--- src/rtl/sort_out_serializer_pkg.sv ---
// Shared definitions for the sorter output serializer.
// Holds the default geometry (element width, lanes per beat, batch size),
// the derived beat count and index width, the read-FSM state type, and a
// helper that extracts the k-th W-bit lane from a packed sorter beat.
package sort_out_serializer_pkg;

    localparam int SOS_W     = 6;
    localparam int SOS_P     = 16;
    localparam int SOS_N     = 32;
    localparam int SOS_BEATS = SOS_N / SOS_P;
    localparam int SOS_IW    = $clog2(SOS_N);

    typedef enum logic {
        ST_IDLE  = 1'b0,
        ST_SHIFT = 1'b1
    } rd_state_e;

    // Lane k of a packed beat; lane 0 (DO1) sits in the least significant bits.
    function automatic logic [SOS_W-1:0] lane_slice(input logic [SOS_P*SOS_W-1:0] bus,
                                                    input int unsigned k);
        return bus[k*SOS_W +: SOS_W];
    endfunction

endpackage

--- src/rtl/sort_out_serializer_beat_buf.sv ---
// sort_beat_buf: two-slot ping-pong store for sorter beats.
// Ports:
//   clk, rst          clock, asynchronous active-low reset
//   wr_en, wr_data    beat presented by the sorter (already gated by valid && en)
//   rd_free           release the slot at rd_ptr this edge
//   rd_lane, rd_data  lane select into the slot at rd_ptr
//   occ, occ_next     current occupancy and the value it takes at the next edge
//   overflow          sticky: a beat was presented while both slots were full
module sort_beat_buf
    import sort_out_serializer_pkg::*;
#(
    parameter int W  = SOS_W,
    parameter int P  = SOS_P,
    parameter int LW = (P > 1) ? $clog2(P) : 1
) (
    input  logic          clk,
    input  logic          rst,
    input  logic          wr_en,
    input  logic [P*W-1:0] wr_data,
    input  logic          rd_free,
    input  logic [LW-1:0] rd_lane,
    output logic [W-1:0]  rd_data,
    output logic [1:0]    occ,
    output logic [1:0]    occ_next,
    output logic          overflow
);

    logic [P*W-1:0] slot_q [2];
    logic [P*W-1:0] slot_d [2];
    logic           wr_ptr_q, wr_ptr_d;
    logic           rd_ptr_q, rd_ptr_d;
    logic [1:0]     occ_q, occ_d;
    logic           overflow_q, overflow_d;
    logic           full;
    logic           wr_ok;

    // Room is judged on the occupancy before the edge, so a slot released
    // on the same edge never admits a beat that arrives while full.
    assign full  = (occ_q == 2'd2);
    assign wr_ok = wr_en && !full;

    always_comb begin
        slot_d     = slot_q;
        wr_ptr_d   = wr_ptr_q;
        rd_ptr_d   = rd_ptr_q;
        occ_d      = occ_q;
        overflow_d = overflow_q;

        if (wr_ok) begin
            slot_d[wr_ptr_q] = wr_data;
            wr_ptr_d         = ~wr_ptr_q;
        end
        if (wr_en && full) begin
            overflow_d = 1'b1;
        end
        if (rd_free) begin
            rd_ptr_d = ~rd_ptr_q;
        end

        case ({wr_ok, rd_free})
            2'b10:   occ_d = occ_q + 2'd1;
            2'b01:   occ_d = occ_q - 2'd1;
            default: occ_d = occ_q;
        endcase
    end

    always_ff @(posedge clk or negedge rst) begin
        if (!rst) begin
            slot_q[0]  <= '0;
            slot_q[1]  <= '0;
            wr_ptr_q   <= 1'b0;
            rd_ptr_q   <= 1'b0;
            occ_q      <= 2'd0;
            overflow_q <= 1'b0;
        end else begin
            slot_q     <= slot_d;
            wr_ptr_q   <= wr_ptr_d;
            rd_ptr_q   <= rd_ptr_d;
            occ_q      <= occ_d;
            overflow_q <= overflow_d;
        end
    end

    assign rd_data  = slot_q[rd_ptr_q][W*rd_lane +: W];
    assign occ      = occ_q;
    assign occ_next = occ_d;
    assign overflow = overflow_q;

endmodule

--- src/rtl/sort_out_serializer.sv ---
// sort_out_serializer: captures P-lane sorter beats into a ping-pong buffer
// and drains them one element per cycle over a valid/ready stream, tagging
// the first and last element of each N-element batch.
// Ports:
//   clk, rst                      clock, asynchronous active-low reset
//   sin_valid, sin_en, sin_data   sorter Vout, ENout and packed lanes
//   dout, dout_valid, dout_ready  element stream with handshake
//   dout_first, dout_last         element index 0 / N-1 of the batch
//   dout_idx                      element index within the batch
//   overflow                      sticky beat-dropped flag
//   busy                          buffer holds at least one beat
//
// state    | meaning
// ST_IDLE  | no beat being streamed, dout_valid low
// ST_SHIFT | streaming lanes of slot[rd_ptr], dout_valid high
module sort_out_serializer
    import sort_out_serializer_pkg::*;
#(
    parameter int W  = SOS_W,
    parameter int P  = SOS_P,
    parameter int N  = SOS_N,
    parameter int IW = $clog2(N)
) (
    input  logic           clk,
    input  logic           rst,
    input  logic           sin_valid,
    input  logic           sin_en,
    input  logic [P*W-1:0] sin_data,
    output logic [W-1:0]   dout,
    output logic           dout_valid,
    input  logic           dout_ready,
    output logic           dout_first,
    output logic           dout_last,
    output logic [IW-1:0]  dout_idx,
    output logic           overflow,
    output logic           busy
);

    localparam int BEATS = N / P;
    localparam int LW    = (P > 1) ? $clog2(P) : 1;
    localparam int BW    = (BEATS > 1) ? $clog2(BEATS) : 1;

    rd_state_e     state_q, state_d;
    logic [LW-1:0] lane_q, lane_d;
    logic [BW-1:0] beat_cnt_q, beat_cnt_d;
    logic          rd_free;
    logic [W-1:0]  rd_data;
    logic [1:0]    occ;
    logic [1:0]    occ_next;

    sort_beat_buf #(
        .W  (W),
        .P  (P),
        .LW (LW)
    ) u_buf (
        .clk      (clk),
        .rst      (rst),
        .wr_en    (sin_valid && sin_en),
        .wr_data  (sin_data),
        .rd_free  (rd_free),
        .rd_lane  (lane_q),
        .rd_data  (rd_data),
        .occ      (occ),
        .occ_next (occ_next),
        .overflow (overflow)
    );

    always_comb begin
        state_d    = state_q;
        lane_d     = lane_q;
        beat_cnt_d = beat_cnt_q;
        rd_free    = 1'b0;
        dout_valid = 1'b0;

        case (state_q)
            ST_IDLE: begin
                if (occ != 2'd0) begin
                    state_d = ST_SHIFT;
                end
            end
            ST_SHIFT: begin
                dout_valid = 1'b1;
                if (dout_ready) begin
                    if (lane_q == LW'(P-1)) begin
                        lane_d     = '0;
                        rd_free    = 1'b1;
                        beat_cnt_d = (beat_cnt_q == BW'(BEATS-1)) ? '0 : beat_cnt_q + 1'b1;
                        // A beat captured on this same edge keeps the stream
                        // going without a bubble.
                        if (occ_next == 2'd0) begin
                            state_d = ST_IDLE;
                        end
                    end else begin
                        lane_d = lane_q + 1'b1;
                    end
                end
            end
            default: state_d = ST_IDLE;
        endcase
    end

    always_ff @(posedge clk or negedge rst) begin
        if (!rst) begin
            state_q    <= ST_IDLE;
            lane_q     <= '0;
            beat_cnt_q <= '0;
        end else begin
            state_q    <= state_d;
            lane_q     <= lane_d;
            beat_cnt_q <= beat_cnt_d;
        end
    end

    assign dout_idx   = IW'(beat_cnt_q) * IW'(P) + IW'(lane_q);
    assign dout       = dout_valid ? rd_data : '0;
    assign dout_first = dout_valid && (dout_idx == '0);
    assign dout_last  = dout_valid && (dout_idx == IW'(N-1));
    assign busy       = (occ != 2'd0);

endmodule
--- config.mk ---
export PLATFORM = asap7
export DESIGN_NAME = sort_out_serializer
export DESIGN_NICKNAME = d
export VERILOG_FILES = /design/src/rtl/sort_out_serializer_pkg.sv /design/src/rtl/sort_out_serializer_beat_buf.sv /design/src/rtl/sort_out_serializer.sv
export SDC_FILE = /design/constraint.sdc
export NUM_CORES = 1
export LEC_CHECK = 0
export ABC_AREA = 1
export CELL_PAD_IN_SITES_DETAIL_PLACEMENT = 1
export CELL_PAD_IN_SITES_GLOBAL_PLACEMENT = 1
export CORE_UTILIZATION = 45
export CORNER = WC
export CTS_CLUSTER_DIAMETER = 30
export DETAILED_ROUTE_END_ITERATION = 6
export DONT_BUFFER_PORTS = 1
export HOLD_SLACK_MARGIN = 2.0
export PLACE_DENSITY_LB_ADDON = 0.1
export SYNTH_ARGS = -nofsm -noshare
export SYNTH_HDL_FRONTEND = slang
export SYNTH_SLANG_ARGS = --single-unit
--- constraint.sdc ---
# times in ps, capacitances in fF
create_clock -name clk -period 470 [get_ports clk]
set_clock_uncertainty 15 [all_clocks]
set_input_delay 23.5 -clock clk [delete_from_list [all_inputs] [get_ports clk]]
set_output_delay 23.5 -clock clk [all_outputs]
set_load 2 [all_outputs]
==> qor.yml, run 1 <==
power:
  clkPwrFrac_pct: 14.5
  pwr-share-seq_pct: 33.5
  leakagePower_uw: 2.23
  ir_drop_uv: 3690
  p_switching_uw: 998
  intPower_uw: 1560
  swShare_pct: 38.9
  p_per_area_nw_per_um2: 11000
  power.share.combinational_pct: 52.0
outcome:
  status: "complete, but fails checks"
  violations: "hold timing, setup timing"
detailed_routing:
  drtPass1Iterations: 4
  wl_per_cell_um: 2.26
  viasPerCell: 6.44
  routed_wl_um: 4810
  drt_iter0_markers: 236
  drtAntennaViolNets: 0
  drcViolationCount: 0
  num_vias: 13700
floorplanning:
  io_pins: 117
  coreArea_um2: 359
  initial_utilization_pct: 45.5
  die_x_um: 21.1
  die-area_um2: 444
  row_count: 70
  chipHeight_um: 21.1
hold_path:
  worstHoldPathType: "input pin to flip-flop"
  hp-start: "sin_data[51]"
  min_delay_path_depth: 4
  min_to: "u_buf.slot_q[147]"
finish:
  nets: 2068
  final_cell_area_um2: 233
  area_growth_syn_to_layout_pct: 42.4
  drive_gt1_share_pct: 43.8
  diodes: 0
timing:
  final_hold_viol_count: 4
  rsz0062_at_grt: "yes"
  slew_viol_final: 0
  fin_crit_sh_pct: 122
  max_slew_margin_pct: 46.5
  tns_ps: -599
  timing.fmax_ghz: 1.74
  timing.hold.ws_ps: -47.1
  setup_violations: 6
  min_period_ps: 575
  worstMarginPinSlew_ps: 171
  layout_setup_ws_ps: -105
clocking:
  cts_root_buf: "BUFx4"
  cts_sinks: 203
  htreeDepth: 1
  clk_latency_ps: 145
  tritoncts: "built"
  cts_buffers: 27
  clkTransAtPathRegs_ps: 23
  cts_max_path_buffers: 3
placement:
  place.port_buffers: 0
  hpwl_um: 2540
  dpl_cell_area_um2: 172
  gp_congestion: 0.559
worst_setup_path:
  r2r_slack_ps: 16
  r2r_cells: 6
  timing.rr.end: "u_buf.slot_q[181]"
  reg2reg_from: "u_buf.occ[1]"
  path_max_fanout: 7
  cpPeakStageDelay_ps: 106
  required_ps: 432
  cp_data_arrival_time_ps: 537
  slowest_stage: "DFFASRHQNx1"
  crit_family: "flip-flops"
  cp_cell_sequence: "BUFx6f, BUFx4f, AND2x2, AOI211x1, NOR2x1, AOI21x1, NOR2x1, AOI21x1"
  path_buf_inv: 2
  path_class: "flip-flop to output pin"
  endpoint_kind: "output pin"
  setup.worst_path.start_class: "flip-flop"
yosys:
  synth_ff_type: "DFFASRHQNx1"
  synth.distinct_cells: 29
  yosysSeqAreaShare_pct: 47.0
  synth.cell_area_um2: 164
  synth-async-reset-ratio_pct: 100
  ys_seq_elements: 203
  synth_warnings: 1
  synth_area_per_cell_um2: 0.151
  synth_cells: 1085
global_routing:
  grtUsageTotal_pct: 10.7
  grt_max_degree: 204
  grt_pass1_vias: 11200
  grt_overflow: 0
  grt_pass1_wl_um: 6000
job:
  cap_violations: 0
==> how the worst max path moves through the flow <==
stage,from,endpoint,depth (start not counted)
floorplan,lane_q[0],dout[4],8
global placement,lane_q[0],dout[2],7
detailed placement,lane_q[0],dout[5],7
CTS,u_buf.rd_ptr_q,dout[4],9
global route,u_buf.rd_ptr_q,dout[5],8
finish,u_buf.rd_ptr_q,dout[5],8
==> power by group through the flow <==
stage	Clock (µW)	Combinational (µW)	Sequential, µW
global placement	0	1060	861
detailed placement	0	1070	860
finish	372	1330	860
CTS	372	1250	854
global route	388	1390	871
floorplan	0	974	835
==> layout by cell type (no fill, tap or decap), types with 8 or more instances in the layout <==
cell	synthesis	final
NOR2x1	251	249
BUFx3	21	18
AOI211x1	42	42
INVx1	39	38
NAND2x1	76	75
OAI21x1	8	8
NAND3x1	24	24
AO21x1	193	193
BUFx6f	15	27
BUFx8	0	34
AOI21x1	48	48
AND3x1	18	18
AND2x2	69	66
DFFASRHQNx1	203	203
TIEHIx1	1	203
BUFx2	26	671
==> per-stage QoR <==
stage | setup slack (ps) | power [µW] | std cells | utilization, %
after detailed placement | 8.84 | 1930 | 1401 | 48.0
after CTS | -106 | 2470 | 1760 | 57.1
after global placement | 13.2 | 1920 | 1401 | 48.0
after global routing | -135 | 2650 | 2123 | 64.8
after floorplan | 49.9 | 1810 | 1287 | -
final | -105 | 2560 | 2123 | 64.8
==> per-layer routing <==
layer | up-vias | routed length (µm) | global-route usage, %
M1 | 5101 | - | -
M2 | 7671 | 1720 | 24.5
M3 | 790 | 2620 | 22.8
M4 | 112 | 365 | 2.87
M5 | 0 | 104 | 1.87
M6 | 0 | 0 | 0
M7 | - | 0 | 0
==> worst min-delay path, stage by stage <==
cell and delay [ps]:
BUFx2 23, BUFx2 27, BUFx2 29, AO21x1 32
==> cell type report <==
type / count / area, µm²
Multi-Input combinational cell: 761 / 76.0
Tap cell: 140 / 4.08
Sequential cell: 203 / 77.0
Fill cell: 2855 / 126
Inverter: 44 / 2.25
Timing Repair Buffer: 727 / 57.6
Tie cell: 203 / 8.88
Clock buffer: 44 / 7.03
Clock inverter: 1 / 0.102
==> sequential cells by signal, indices dropped and copies added (netlist names) <==
signal          count
u_buf.rd_ptr_q      1
u_buf.overflow      1
u_buf.occ           2
u_buf.wr_ptr_q      1
state_q             1
beat_cnt_q          1
lane_q              4
u_buf.slot_q      192
==> synthesized netlist by cell type, types with 5 or more instances <==
cell type / instances / share of area (%)
NAND2x2: 5 / 0.45
INVx1: 39 / 1.0
OAI21x1: 8 / 0.57
DFFASRHQNx1: 203 / 47
BUFx2: 26 / 1.2
NAND3x1: 24 / 2.4
OR3x1: 6 / 0.32
NOR3x1: 6 / 0.59
AOI211x1: 42 / 4.5
XOR2x2: 7 / 0.69
BUFx3: 21 / 1.1
AO21x1: 193 / 10
AND2x2: 69 / 3.7
NOR2x1: 251 / 13
BUFx6f: 15 / 1.3
BUFx12f: 11 / 1.8
AND3x1: 18 / 0.96
NAND2x1: 76 / 4.1
AOI21x1: 48 / 3.4
==> cells by family after synthesis <==
kind of cell	share of synthesized area, %
DFF	47.0
AOI/OAI and AO/OA	18.9
other	0.0267
xor gates and xnor gates	0.793
buffers and inverters	6.92
and+or+nand+nor	26.3
==> what timing repair did <==
action	CTS	global route
endpoints found under the hold margin	406	282
setup endpoints to repair	8	8
hold buffers	296	356
gates cloned	3	0
pin swaps	29	17
setup buffers	15	4
(Power assumes the default switching activity.)
==> run 2: changes to the inputs <==
--- a/config.mk
+++ b/config.mk
@@ -15,6 +15,7 @@
 export DONT_BUFFER_PORTS = 1
 export HOLD_SLACK_MARGIN = 2.0
 export PLACE_DENSITY_LB_ADDON = 0.1
+export SETUP_SLACK_MARGIN = 15.0
 export SYNTH_ARGS = -nofsm -noshare
 export SYNTH_HDL_FRONTEND = slang
 export SYNTH_SLANG_ARGS = --single-unit
==> run 2 against run 1 <==
The run ends with setup timing unresolved; critical path depth unchanged; core utilization shrank 0.33 points; first-iteration DRC count is 5.1% lower; hold slack improved by 67 ps; total power is 1.2% lower; wire length shrank 0.17%; fmax grew 0.26%; critical path type unchanged; largest power group unchanged.
==> qor.yml, run 2 (synthesis results as in run 1) <==
outcome:
  status: "complete, but fails checks"
  violations: "setup timing"
finish:
  final_cell_mix: "BUFx2, NOR2x1, DFFASRHQNx1, TIEHIx1, AO21x1"
  regMostFlops: "u_buf.slot_q"
  ff_latch_area_um2: 77.0
  n_fill_cell: 2825
  area_growth_syn_to_layout_pct: 41.6
  largest_reg_flops: 192
  drive_gt1_share_pct: 43.3
  final_core_util_pct: 64.5
  multi_input_area_um2: 76.0
  fin_cells: 2106
  layout_commonest_cell: "BUFx2"
  final_cell_area_um2: 232
  nets: 2051
  diodes: 0
worst_setup_path:
  critical_path_cell_count: 8
  cp_data_arrival_time_ps: 535
  path_class: "flip-flop to output pin"
  required_ps: 432
  reg2reg_from: "u_buf.occ[1]"
  cp_cell_sequence: "BUFx6f, BUFx4f, AND2x2, AOI211x1, NOR2x1, AOI21x1, NOR2x1, AOI21x1"
  path_buf_inv: 2
  endpoint_kind: "output pin"
  r2r_slack_ps: 14
  worstSetupStartpoint: "u_buf.rd_ptr_q"
  timing.rr.end: "u_buf.slot_q[2]"
  r2r_cells: 8
  cpPeakStageDelay_ps: 106
  slowest_stage: "DFFASRHQNx1"
  setup.worst_path.start_class: "flip-flop"
  crit_family: "flip-flops"
  path_max_fanout: 7
global_routing:
  grt_pass1_vias: 11300
  grt_pass1_wl_um: 6000
  grt_overflow: 0
  grt_max_degree: 204
  grtUsageTotal_pct: 10.7
placement:
  numPlacedInstances: 1401
  hpwl_um: 2540
  dpl_cell_area_um2: 172
  gp_congestion: 0.559
  place.port_buffers: 0
power:
  ir_drop_uv: 3710
  p_per_area_nw_per_um2: 10900
  leakagePower_uw: 2.22
floorplanning:
  coreArea_um2: 359
  io_pins: 117
  initial_utilization_pct: 45.5
  die-area_um2: 444
  row_count: 70
  die_x_um: 21.1
  chipHeight_um: 21.1
detailed_routing:
  drcViolationCount: 0
  num_vias: 13600
  viasPerCell: 6.48
  drt_iter0_markers: 224
  drtAntennaViolNets: 0
  wl_per_cell_um: 2.28
  drtPass1Iterations: 4
  routed_wl_um: 4800
clocking:
  cts_root_buf: "BUFx4"
  htreeDepth: 1
  tritoncts: "built"
  cts_buffers: 27
  cts_sinks: 203
  clkTransAtPathRegs_ps: 22
  cts_max_path_buffers: 3
  clk_latency_ps: 147
timing:
  min_period_ps: 574
  worstMarginPinSlew_ps: 173
  final_hold_viol_count: 0
  setup_violations: 6
  slew_viol_final: 0
  max_slew_margin_pct: 46.0
  tns_ps: -609
  layout_setup_ws_ps: -104
  fin_crit_sh_pct: 122
  rsz0062_at_grt: "yes"
  timing.fmax_ghz: 1.74
hold_path:
  hp-start: "dout_ready"
  min_delay_path_depth: 8
  min_to: "lane_q[1]"
  worstHoldPathType: "input pin to flip-flop"
job:
  cap_violations: 0
[run 2: changes by cell type in the layout (fill, tap and decap cells not counted), sizes merged]
| cell | delta |
|---|---|
| BUF | -17 |
[run 2: timing repair]
item | 4_1_cts | 5_1_grt
setup buffers | 15 | 4
pin swaps | 29 | 18
setup endpoints to repair | 8 | 18
gates cloned | 3 | 0
hold buffers | 294 | 341
endpoints found under the hold margin | 406 | 349
[run 2: worst max-delay path by stage]
stage,end,slack [ps]
after global routing,dout[5],-136
after detailed placement,dout[5],9
final,dout[0],-104
after CTS,dout[4],-106
after global placement,dout[2],13
after floorplan,dout[4],50
[run 2: routing by layer]
metal,wire length [µm],track usage (%),up-vias,share of wire [%]
M7,0,0,-,0
M6,0,0,0,0
M5,123,2.02,0,2.6
M4,385,2.60,116,8.0
M3,2600,22.7,765,54
M2,1690,24.7,7692,35
M1,-,-,5067,-
[run 2: area by class of cell]
class | instances | share of cell area, %
Multi-Input combinational cell | 761 | 32.8
Inverter | 44 | 0.969
Clock inverter | 1 | 0.0441
Tie cell | 203 | 3.83
Clock buffer | 44 | 3.03
Tap cell | 140 | 1.76
Sequential cell | 203 | 33.2
Timing Repair Buffer | 710 | 24.4
[run 2: worst reg2reg max path, stage by stage, from the launching register on]
cell,delay [ps]
DFFASRHQNx1,96
INVx1,30
AO21x2,55
NOR2x2,31
BUFx6f,47
BUFx6f,59
NOR2x1,29
AO21x1,29
BUFx2,29
[run 2: power breakdown]
part           internal, µW  switching (µW)
combinational           631             668
sequential              690             170
clock                   222             150
total                  1540             988
[run 2: per-stage QoR]
| stage | total power [µW] | worst slack [ps] | hold slack, ps |
|---|---|---|---|
| after floorplan | 1810 | 49.9 | -19.7 |
| after global placement | 1920 | 13.2 | -13.9 |
| after detailed placement | 1930 | 8.84 | -14.1 |
| after CTS | 2450 | -106 | -138 |
| after global routing | 2620 | -136 | 10.5 |
| final | 2530 | -104 | 20.3 |
